$ cat config.mk
export PLATFORM = asap7
export DESIGN_NAME = usb_fs_tx_pkt_buf
export DESIGN_NICKNAME = d
export VERILOG_FILES = /design/src/rtl/usb_fs_pkg.sv /design/src/rtl/usb_fs_pkt_ram.sv /design/src/rtl/usb_fs_tx_pkt_buf.sv
export SDC_FILE = /design/constraint.sdc
export NUM_CORES = 1
export LEC_CHECK = 0
export BUFFER_PORTS_ARGS = -buffer_cell BUFx2_ASAP7_75t_R
export CORE_MARGIN = 1
export CORE_UTILIZATION = 49
export CORNER = BC
export DETAILED_ROUTE_END_ITERATION = 16
export PLACE_DENSITY = 0.66
export SLEW_MARGIN = 20
export SYNTH_ARGS = -nofsm -noshare
export SYNTH_HDL_FRONTEND = slang
export SYNTH_HIERARCHICAL = 1
export SYNTH_MINIMUM_KEEP_SIZE = 0
export SYNTH_SLANG_ARGS = --single-unit
$ cat constraint.sdc
# times in ps, capacitances in fF
create_clock -name clk -period 610 [get_ports clk]
set_clock_uncertainty 20 [all_clocks]
set_input_delay 152.5 -clock clk [delete_from_list [all_inputs] [get_ports clk]]
set_output_delay 152.5 -clock clk [all_outputs]
set_load 0.5 [all_outputs]
$ cat src/rtl/usb_fs_pkg.sv
// usb_fs_pkg: PID codes, IN-endpoint FSM states and a width helper shared by the USB FS transmit path.
package usb_fs_pkg;
  localparam logic [3:0] PID_DATA0 = 4'b0011;
  localparam logic [3:0] PID_DATA1 = 4'b1011;
  localparam logic [3:0] PID_NAK   = 4'b1010;
  localparam logic [3:0] PID_STALL = 4'b1110;
  localparam logic [3:0] PID_ACK   = 4'b0010;
  typedef enum logic [2:0] {FILL, READY, SEND_DATA, WAIT_ACK, SEND_HS} state_t;
  function automatic int clog2(input int v);
    int r;
    r = 0;
    while ((1 << r) < v) r++;
    return r;
  endfunction
endpackage

$ cat src/rtl/usb_fs_pkt_ram.sv
// usb_fs_pkt_ram: single-write, registered-read byte buffer shaped for block RAM inference.
module usb_fs_pkt_ram #(
  parameter int DEPTH = 64,
  parameter int AW = 6
) (
  input  logic          clk,
  input  logic          reset_n,
  input  logic          we,
  input  logic [AW-1:0] waddr,
  input  logic [7:0]    wdata,
  input  logic [AW-1:0] raddr,
  output logic [7:0]    rdata
);
  logic [7:0] mem [DEPTH];
  always_ff @(posedge clk)
    if (we) mem[waddr] <= wdata;
  always_ff @(posedge clk)
    rdata <= !reset_n ? '0 : mem[raddr];
endmodule

$ cat src/rtl/usb_fs_tx_pkt_buf.sv
// usb_fs_tx_pkt_buf: IN-endpoint packet source feeding usb_fs_tx (DATA0/1, NAK, STALL, ACK wait, retransmit).
// Optional USB_FS_TX_PKT_BUF_RETRY_CNT_EN adds a saturating retransmission counter output.
module usb_fs_tx_pkt_buf
  import usb_fs_pkg::*;
#(
  parameter int MAX_PKT = 64,
  parameter int ACK_TIMEOUT = 1024
) (
  input  logic       clk,
  input  logic       reset_n,
  input  logic       wr_en,
  input  logic [7:0] wr_data,
  output logic       wr_full,
  input  logic       commit,
  output logic       busy,
  input  logic       stall,
  input  logic       data_toggle_clr,
  input  logic       in_token,
  input  logic       ack_rcvd,
  output logic       sent_ok,
  output logic       pkt_start,
  output logic [3:0] pid,
  input  logic       pkt_end,
  output logic       tx_data_avail,
  input  logic       tx_data_get,
`ifdef USB_FS_TX_PKT_BUF_RETRY_CNT_EN
  output logic [7:0] retry_cnt,
`endif
  output logic [7:0] tx_data
);
  localparam int AW = clog2(MAX_PKT + 1);
  localparam int IW = clog2(MAX_PKT);
  localparam int TW = clog2(ACK_TIMEOUT) + 1;
  state_t state, ret;
  logic [AW-1:0] len, rd_ptr;
  logic [TW-1:0] cnt;
  logic toggle, resent, we, tok, ack_w, hs, go;
  assign wr_full = len == AW'(MAX_PKT);
  assign tx_data_avail = state == SEND_DATA && rd_ptr != len;
  assign we = wr_en && !wr_full && state == FILL;
  assign tok = in_token && state != SEND_DATA && state != SEND_HS;
  assign ack_w = ack_rcvd && state == WAIT_ACK;
  assign hs = tok && !ack_w && (stall || state == FILL);
  assign go = tok && !ack_w && !stall && state != FILL;
  usb_fs_pkt_ram #(.DEPTH(MAX_PKT), .AW(IW)) u_ram (
    .clk(clk),
    .reset_n(reset_n),
    .we(we),
    .waddr(len[IW-1:0]),
    .wdata(wr_data),
    .raddr(rd_ptr[IW-1:0]),
    .rdata(tx_data)
  );
  always_ff @(posedge clk)
    if (!reset_n) begin
      state <= FILL;
      ret <= FILL;
      len <= '0;
      rd_ptr <= '0;
      cnt <= '0;
      toggle <= 1'b0;
      resent <= 1'b0;
      busy <= 1'b0;
      sent_ok <= 1'b0;
      pkt_start <= 1'b0;
      pid <= '0;
`ifdef USB_FS_TX_PKT_BUF_RETRY_CNT_EN
      retry_cnt <= '0;
`endif
    end else begin
      pkt_start <= hs || go;
      sent_ok <= ack_w;
      toggle <= data_toggle_clr ? 1'b0 : toggle ^ ack_w;
      if (hs || go) pid <= stall ? PID_STALL : state == FILL ? PID_NAK : toggle ? PID_DATA1 : PID_DATA0;
      if (we) len <= len + 1'b1;
      // a handshake sent while committing must come back to READY so the packet is not lost
      if (hs) begin
        ret <= state == FILL && !commit ? FILL : READY;
        state <= SEND_HS;
      end
      if (go) begin
        rd_ptr <= '0;
        resent <= 1'b1;
        state <= SEND_DATA;
      end
      if (state == FILL && commit) begin
        busy <= 1'b1;
        if (!hs) state <= READY;
      end
      if (ack_w) begin
        len <= '0;
        busy <= 1'b0;
        resent <= 1'b0;
        state <= FILL;
      end else if (state == WAIT_ACK && !tok) begin
        if (cnt == '0) state <= READY;
        else cnt <= cnt - 1'b1;
      end
      if (state == SEND_DATA) begin
        if (tx_data_get && tx_data_avail) rd_ptr <= rd_ptr + 1'b1;
        if (pkt_end) begin
          cnt <= TW'(ACK_TIMEOUT - 1);
          state <= WAIT_ACK;
        end
      end
      if (state == SEND_HS && pkt_end) state <= ret;
`ifdef USB_FS_TX_PKT_BUF_RETRY_CNT_EN
      if (ack_w) retry_cnt <= '0;
      else if (go && resent && retry_cnt != 8'hff) retry_cnt <= retry_cnt + 1'b1;
`endif
    end
endmodule

== Word level (Yosys, flattened, before mapping) ==
Memories as Yosys holds them, arrays and structs flattened. A register that Yosys moved wholly into a read port is not among the register bits.
Index checks and enable logic that the tools add are counted.
Word-level totals
  input port bits: 18
  memories: 1
  register bits: 39
  logic and storage cells: 75
  memory bits (writable): 512
  output and inout port bits: 17
Operators by class
  muxes and demuxes: 24
  reductions and logical operators: 28
  equal/unequal tests: 7
  $add $sub $neg: 3
  bitwise logic cells: 2
Memories
  u_ram.mem: words 64, bits a word 8, rd ports 1, clocked after memory_dff 1, wr ports 1, line usb_fs_pkt_ram.sv:14  | logic [7:0] mem [DEPTH];
Operators by type and width (count)
  $mux 11: 5
  $mux 3: 10
  $mux 7: 3
  $logic_and 1x1->1: 15
  $add 7x1->7 const B: 2
  $mux 4: 3
  $logic_not 11->1: 1
  $sub 11x1->11 const B: 1
  $eq 7x7->1 const B: 1
  $ne 7x7->1: 1
  $eq 3x2->1 const B: 2
  $logic_not 1->1: 6
  $reduce_or 2->1: 2
  $eq 3x3->1 const B: 1
  $logic_not 3->1: 1
  $mux 1: 3
  $ne 3x2->1 const B: 1
  $ne 3x3->1 const B: 1
  $reduce_bool 3->1: 1
  $logic_or 1x1->1: 2
  $not 1->1: 1
  $xor 1x1->1: 1

== Longest topological paths before layout ==
Gate-level depths: netlist of run 1.
  depth in word-level cells: 15
  gate-level depth with buffers: 11
  mapped depth without buffers: 9

== Modules after synthesis ==
The synthesis of run 1 kept the hierarchy.
Modules (own cells, without submodules)
  usb_fs_pkt_ram: seq. area each 151.632 µm², instances 1, area an instance 346.071 µm², cells each 2737
  usb_fs_tx_pkt_buf: seq. area each 10.789 µm², instances 1, area an instance 29.991 µm², cells each 235

== Least setup slack after synthesis of run 1 ==
Ideal clock, no wire load.
  kind: input to register
  start: input wr_en
  end: memory u_ram.mem[46][6]
  buffers on the path: 2
  library setup time: 15.1 ps
  setup slack: 253.1 ps
  data required time: 574.9 ps
  cell stages on the path: 9
  arrival time: 321.9 ps
  path through: NAND2x1 -> NOR2x1 -> AND2x2 -> AND3x1 -> BUFx2 -> NAND2x1 -> BUFx2 -> NAND2x1 -> OA21x2
On the way
  longest elaborated chain between the ends: 4
RTL lines
  start, declared: line usb_fs_tx_pkt_buf.sv:11  | input logic wr_en,
  $logic_and 1x1->1 (2 in a row): line usb_fs_tx_pkt_buf.sv:40  | assign we = wr_en && !wr_full && state == FILL;
  via we: line usb_fs_tx_pkt_buf.sv:37  | logic toggle, resent, we, tok, ack_w, hs, go;
  $mux 1: line usb_fs_pkt_ram.sv:16  | if (we) mem[waddr] <= wdata;
  $mux 1 (not written as such): line usb_fs_pkt_ram.sv:16
  end, declared: line usb_fs_pkt_ram.sv:14
The timed path passes the listed nets, and every way through them passes these cells.

==> flow_summary.ini, run 1 <==
[status]
status = finished clean

[logic_synthesis]
ys_ff_latch = 557
synth_top_area_frac = 0.432
ys_warn_count = 33
synth_cell_type_count = 38
synth-seq-area-share = 0.432
synthCells = 2972
synth_area_leaders = DFFHQNx1 43%, NAND2x1 11%, AO21x1 9.8%
yosysTopAreaCell = DFFHQNx1
syn_area_per_cell_um2 = 0.127
ys.flop_type = DFFHQNx1
synth_area_um2 = 376
async_flop_share = 0
synthesis.nets = 2990

[pwr]
power_frac_clock = 0.391
p_sw_frac = 0.234
p_sw_uw = 660
ir_drop_mv = 3.48
p_leak_uw = 0.267
combinationalPowerShare = 0.081
pwr_density_cell_mw_per_mm2 = 7350
internal_power_uw = 2160
p_seq_frac = 0.528

[sta]
finalCritPeriodShare = 0.704
tns_ps = 0
slew_headroom = 0.260
setup_viol = 0
fmax_mhz = 2330
period_minus_slack_ps = 429
hold_viol = 0
slew_violations = 0
worst_pin_slew_ps = 237
rsz0062_at_grt = no
setup_slack_ps = 181

[layout]
insertedDiodeCount = 0
final_cell_mix = 557 x DFFHQNx1, 486 x NAND2x1, 421 x AO21x1
nets = 2831
syn_to_final_growth_pct = 1.83
layout-drive-gt1-share = 0.204
final_common_cell = DFFHQNx1

[route]
totalWireLength_mm = 8.23
wl_per_cell_um = 2.66
first_pass_iters = 4
num_vias = 25085
vias_per_cell = 8.11
drt.antenna.violating_nets = 0
first_iter_violations = 602
drc_errors = 0

[critical_path]
arrival_ps = 484
crit_path_cell_trace = INVx3, BUFx6f, BUFx16f, OA211x2, OR5x1, OA211x2, AO32x1
crit_type = reg -> reg
crit_top_cell = OA211x2
endpoint_kind = register
crit_fanout = 67
path_buf_inv = 3
critPathTopFamily = compound AO/OA/AOI/OAI gates
required_ps = 664
critical_path.max_stage_delay_ps = 55
start_kind = register
cpMaxStageDelayCell = DFFHQNx1

[clocking]
postCtsSetupBuffers = 0
clockBufferDepth = 3
postCtsHoldBufs = 0
path_clk_slew_ps = 15
cts-resized-gates = 0
cts.sinks = 557
htreeDepth = 1
cts_tree = done
clock_tree.root_cell = BUFx8
clk_latency_ps = 81
cts_made_buffers = 30

[flow_run]
maxCapViolCount = 0

[hold_path]
hold_class = reg -> reg

[place]
dp_hpwl_mm = 4.99
place.gp.congestion = 0.574
dp_slack_ps = 169
port_buffers = 34

[die]
die_height_um = 29.7
rows = 102
die_area_um2 = 882
start_util = 0.494
coreArea_um2 = 761
ioPinCount = 35
dieWidth_um = 29.7

[global_route]
grt_max_degree = 134
grt_pass1_wl_mm = 12.4
grt_pass1_vias = 22085
gr-total-overflow = 0
grtUsageTotal = 0.108
[layer usage]
layer,up-vias,GRT usage,wire length (µm)
M1,9639,-,-
M2,13957,0.271,3390
M5,0,0.0134,131
M4,104,0.0176,724
M3,1385,0.222,3990
M7,-,0,0
M6,0,0,0
[worst reg2reg max path, stage delays in order (launching register included)]
cell and delay, ps:
DFFHQNx1 55, INVx3 34, BUFx6f 43, BUFx16f 75
OA211x2 104, OR5x1 38, OA211x2 32, AO32x1 24
[metrics by stage]
stage | total power [µW] | area, µm² | util | hold WS (ps) | cells
after CTS | 2820 | 382 | 0.501 | 16.8 | 3089
after global routing | 2870 | 383 | 0.503 | 17.9 | 3093
after floorplan | 1730 | 376 | - | 15.2 | 2972
final | 2820 | 383 | 0.503 | 16.5 | 3093
after detailed placement | 1760 | 368 | 0.483 | 16.4 | 3033
after global placement | 1760 | 368 | 0.483 | 16.4 | 3033
[kinds of logic (layout without fill, tap and decap cells)]
kind of cell,Yosys count,count (layout),synth area share
flops,557,557,0.432
simple gates,1094,1094,0.260
xor+xnor,16,16,0.00690
buf+inv,476,341,0.0793
compound gates,829,829,0.222
[area by class of cell]
cell class	count	area, µm²
Inverter	228	10.0
Fill cell	3733	378
Tap cell	256	7.46
Clock inverter	10	1.22
Sequential cell	557	162
Multi-Input combinational cell	1939	184
Clock buffer	46	12.4
Timing Repair Buffer	57	5.60
[power by group through the flow]
stage,Combinational (µW),Clock [µW],Sequential [µW]
5_1_grt,237,1140,1490
4_1_cts,227,1110,1490
3_5_place_dp,226,0,1540
3_3_place_gp,225,0,1540
6_report,228,1100,1490
2_1_floorplan,198,0,1530
[flip-flops by register name, indices dropped and copies added, names as in the netlist]
register     cells
busy             1
cnt             11
len              7
pid              4
pkt_start        1
rd_ptr           7
ret              1
sent_ok          1
state            3
toggle           1
u_ram/mem      512
u_ram/rdata      8
[final timing paths]
path	startpoint	to	slack [ps]	cells after the start
max reg2reg	rd_ptr[1]	u_ram/rdata[0]	181	7
min reg2reg	busy	busy	17	1
max	rd_ptr[1]	u_ram/rdata[0]	181	7
min	busy	busy	17	1
[Yosys cell counts, types with 6 or more instances]
library cell  count
DFFHQNx1        557
NAND2x1         486
AO21x1          421
NOR2x1          284
INVx1           227
BUFx2           212
OA21x2          179
OA211x2         162
AND3x1          132
AND2x2           63
OR4x1            52
AO33x2           34
AND4x1           31
BUFx3            21
OR5x1            17
OR3x1            11
OAI21x1           9
XOR2x2            9
BUFx6f            7
OR2x2             7
AND5x1            6
AOI21x1           6
Note: power is estimated with default switching activity, not from simulation.
==> inputs of run 2 (changes only) <==
clock period = 450 ps   (was 610 ps; I/O delays follow)
==> run 2 against run 1 <==
Effect of this change:
- non-clock buffer count up 19
- cell area up 0.32%
- worst setup slack worse by 100 ps
- sequential cell count unchanged
- via count up 1.8%
- core utilization up 0.16 points
- hold slack better by 1.2 ps
- clock-buffer cell count down 1
- clock power up 35%
- fmax up 16%
- total power up 36%
- global-route usage about the same
- highest routed layer unchanged
==> flow_summary.ini, run 2 (synthesis gave the netlist of run 1 again) <==
[status]
status = finished clean

[global_route]
grt_max_degree = 65
gr-total-overflow = 0
grt_pass1_vias = 21997
grt_pass1_wl_mm = 12.4
grtUsageTotal = 0.108

[layout]
final_cell_mix = 557 x DFFHQNx1, 486 x NAND2x1, 421 x AO21x1
nets = 2849
finalInstanceArea_um2 = 384
insertedDiodeCount = 0
reg.largest.list = u_ram/mem x512, cnt x11, u_ram/rdata x8
largest_reg_flops = 512
layout-drive-gt1-share = 0.209
nFillCells = 3745
final_common_cell = DFFHQNx1
syn_to_final_growth_pct = 2.16
top_register = u_ram/mem

[die]
coreArea_um2 = 761
die_height_um = 29.7
ioPinCount = 35
start_util = 0.494
rows = 102
dieWidth_um = 29.7
die_area_um2 = 882

[sta]
finalCritPeriodShare = 0.821
setup_viol = 0
hold_viol = 0
period_minus_slack_ps = 369
rsz0062_at_grt = no
slew_violations = 0
worst_pin_slew_ps = 224
fmax_mhz = 2710
tns_ps = 0
slew_headroom = 0.300

[clocking]
cts_made_buffers = 29
cts_tree = done
clk_latency_ps = 80
clock_tree.root_cell = BUFx8
cts-resized-gates = 0
htreeDepth = 1
clockBufferDepth = 3
cts.sinks = 557
postCtsSetupBuffers = 0
postCtsHoldBufs = 0
path_clk_slew_ps = 15

[place]
placed_cell_area_um2 = 371
port_buffers = 34
dp_hpwl_mm = 5.17
place.gp.congestion = 0.571

[pwr]
ir_drop_mv = 4.91
p_leak_uw = 0.268
pwr_density_cell_mw_per_mm2 = 9940

[critical_path]
required_ps = 507
crit_fanout = 41
crit_type = reg -> reg
arrival_ps = 427
start_kind = register
endpoint_kind = register

[route]
first_iter_violations = 598
drc_errors = 0
first_pass_iters = 4
vias_per_cell = 8.22
totalWireLength_mm = 8.30
drt.antenna.violating_nets = 0
num_vias = 25544
wl_per_cell_um = 2.67

[hold_path]
hold_class = reg -> reg

[flow_run]
maxCapViolCount = 0
## run 2: cell types whose count changed in the layout (fill, tap and decap cells not counted), moves of 2 or more
cell / change
BUFx6f: +14
BUFx3: +9
BUFx16f: -6
BUFx4f: -3
BUFx24: +2
INVx5: -2
## run 2: stage by stage
step,hold WS (ps),setup WS (ps),util,instances,total power (µW)
after floorplan,15.2,133,-,2972,2340
after global placement,16.4,83.7,0.487,3056,2400
after detailed placement,17.5,78.9,0.487,3056,2400
after CTS,18.1,86.3,0.505,3109,3830
after global routing,18.8,69.5,0.505,3109,3890
final,17.7,80.7,0.505,3109,3820
## run 2: cell type report
cell class	instances	area, µm²	area share
clock buffer	45	12.6	0.0328
tap	256	7.46	0.0194
timing repair buffer	76	7.14	0.0186
clock inverter	8	0.714	0.00186
sequential	557	162	0.423
multi-input combinational	1939	184	0.478
inverter	228	10.0	0.0261
## run 2: where the power goes
group / total [µW] / leakage (µW) / internal [µW] / switching, µW
Clock: 1480 / 0.0131 / 808 / 675
Sequential: 2010 / 0.0756 / 1970 / 40.7
Combinational: 320 / 0.179 / 159 / 161
## run 2: worst max-delay path: stages, from the launching register on
cell and delay, ps:
DFFHQNx1 52, INVx1 41, INVx1 28, AND2x2 42, BUFx6f 34, OA211x2 38
OR5x1 38, OA211x2 31, AO32x1 25
## run 2: final timing paths
check	start	endpoint	slack (ps)	depth (start not counted)
hold / removal	u_ram/mem[13][7]	u_ram/mem[13][7]	18	1
setup reg to reg	rd_ptr[0]	u_ram/rdata[0]	81	8
hold reg to reg	u_ram/mem[13][7]	u_ram/mem[13][7]	18	1
setup / recovery	rd_ptr[0]	u_ram/rdata[0]	81	8
## run 2: routing by layer
metal  global-route usage  vias up  part of all wire  wire length, µm
M7                      0        -                 0                0
M6                      0        0                 0                0
M5                0.00976        0             0.013              105
M4                 0.0157       84             0.090              749
M3                  0.223     1597              0.48             4020
M2                  0.276    14190              0.41             3420
M1                      -     9673                 -                -
==> inputs of run 3 (changes only) <==
PLACE_DENSITY = 0.68   (was 0.66)
clock period = 320 ps   (was 450 ps; I/O delays follow)
==> run 3 against run 2 <==
Effect of this change:
- sequential power rose by 41%
- hold slack lost 12 ps
- sequential share of layout area shrank 0.79 points
- non-clock buffer count grew 84
- routed wire length grew 1.1%
- die area stayed put
- final cell count grew 2.7%
- core utilization increased by 0.97 points
- clock power increased by 31%
- sequential cell count unchanged
- total power up 37%
- critical endpoint is now tx_data_avail
- largest power group unchanged
- highest routed layer is now M6
==> flow_summary.ini, run 3 (synthesis gave the netlist of run 1 again) <==
[route]
vias_per_cell = 8.08
num_vias = 25777
drc_errors = 0
first_iter_violations = 675
wl_per_cell_um = 2.63
drt.antenna.violating_nets = 0
first_pass_iters = 4
totalWireLength_mm = 8.39

[flow_run]
maxCapViolCount = 0

[place]
place.gp.congestion = 0.598
dp_hpwl_mm = 5.62
port_buffers = 34
placed_cell_area_um2 = 379

[critical_path]
start_kind = register
crit_path_cell_trace = BUFx3, XOR2x2, OR4x1, OA21x2, BUFx3
crit_fanout = 2
endpoint_kind = output port
required_ps = 220
cpMaxStageDelayCell = DFFHQNx1
arrival_ps = 212
critical_path.max_stage_delay_ps = 40
path_buf_inv = 2
critPathTopFamily = flip-flops
crit_top_cell = BUFx3
crit_type = reg -> out

[die]
dieWidth_um = 29.7
die_area_um2 = 882
rows = 102
ioPinCount = 35
die_height_um = 29.7
coreArea_um2 = 761
start_util = 0.494

[clocking]
clk_latency_ps = 79
cts.sinks = 557
clockBufferDepth = 3
htreeDepth = 1
cts_made_buffers = 28
cts_tree = done
clock_tree.root_cell = BUFx8
path_clk_slew_ps = 14

[sta]
worst_pin_slew_ps = 110
fmax_mhz = 3200
slew_violations = 0
fin_hold_ws_ps = 5.68
finalCritPeriodShare = 0.976
slew_headroom = 0.656
rsz0062_at_grt = yes
period_minus_slack_ps = 312
hold_viol = 0
setup_viol = 0

[global_route]
grtUsageTotal = 0.110
grt_max_degree = 39
grt_pass1_vias = 22429
gr-total-overflow = 0
grt_pass1_wl_mm = 12.6

[layout]
finalInstanceArea_um2 = 392
layout-drive-gt1-share = 0.232
top_register = u_ram/mem
final_cell_mix = 555 x DFFHQNx1, 486 x NAND2x1, 421 x AO21x1
reg.largest.list = u_ram/mem x512, cnt x11, u_ram/rdata x8
nets = 2932
largest_reg_flops = 512
final_common_cell = DFFHQNx1
syn_to_final_growth_pct = 4.13
insertedDiodeCount = 0

[pwr]
pwr_density_cell_mw_per_mm2 = 13400
ir_drop_mv = 8.43
p_leak_uw = 0.279

[hold_path]
hold_class = in -> reg

[status]
status = finished clean
## run 3: cell count changes in the layout (fill, tap and decap cells not counted), sizes merged
cell,delta
BUF,+84
INV,-1
## run 3: final timing paths
| kind | from | to | slack (ps) | cells after the start |
|---|---|---|---|---|
| max | len[3] | tx_data_avail | 8 | 5 |
| min | in_token | state[0] | 6 | 3 |
| max reg2reg | len[6] | u_ram/mem[13][2] | 21 | 10 |
| min reg2reg | busy | busy | 18 | 1 |
## run 3: repair_timing
action | CTS | global route
setup endpoints to repair | 1 | 1
gates resized for setup | 1 | 2
endpoints found under the hold margin | 2 | 0
hold buffers | 3 | 0
setup buffers | 1 | 1
gates cloned | 0 | 0
## run 3: area by class of cell
cell class	instances	area (µm²)
clock buffers	45	11.4
clock inverters	7	0.583
fillers	3764	370
inverters	228	10.0
multi-input cells	1939	184
flip-flops and latches	557	162
well taps	256	7.46
repair buffers	160	15.8
## run 3: layer usage
| metal | up-vias | track usage | routed length, µm |
|---|---|---|---|
| M1 | 9839 | - | - |
| M2 | 14234 | 0.273 | 3340 |
| M3 | 1593 | 0.224 | 4060 |
| M4 | 109 | 0.0235 | 842 |
| M5 | 2 | 0.0122 | 134 |
| M6 | 0 | 0 | 3 |
| M7 | - | 0 | 0 |
## run 3: power by group
| part | leakage, µW | total, µW | internal [µW] | switching, µW |
|---|---|---|---|---|
| Clock | 0.0116 | 1940 | 1010 | 929 |
| Sequential | 0.0757 | 2830 | 2770 | 57.9 |
| Combinational | 0.192 | 460 | 234 | 225 |
| Total | 0.279 | 5230 | 4020 | 1210 |
## run 3: per-stage QoR
step / TNS, ps / power [µW] / setup WS, ps / utilization / std cells
global route: -0.926 / 5320 / -0.926 / 0.514 / 3192
CTS: 0 / 5240 / 1.97 / 0.514 / 3191
floorplan: 0 / 3300 / 28.0 / - / 2972
detailed placement: 0 / 3380 / 27.2 / 0.498 / 3135
global placement: 0 / 3380 / 29.2 / 0.498 / 3135
finish: 0 / 5230 / 7.71 / 0.514 / 3192
## run 3: worst reg2reg max path, delay by kind of cell, from the launching register on
family,cells,stage delay [ps]
AO/OA/AOI/OAI,1,12
flip-flops,1,40
AND/OR/NAND/NOR,6,161
buffers and inverters,3,52
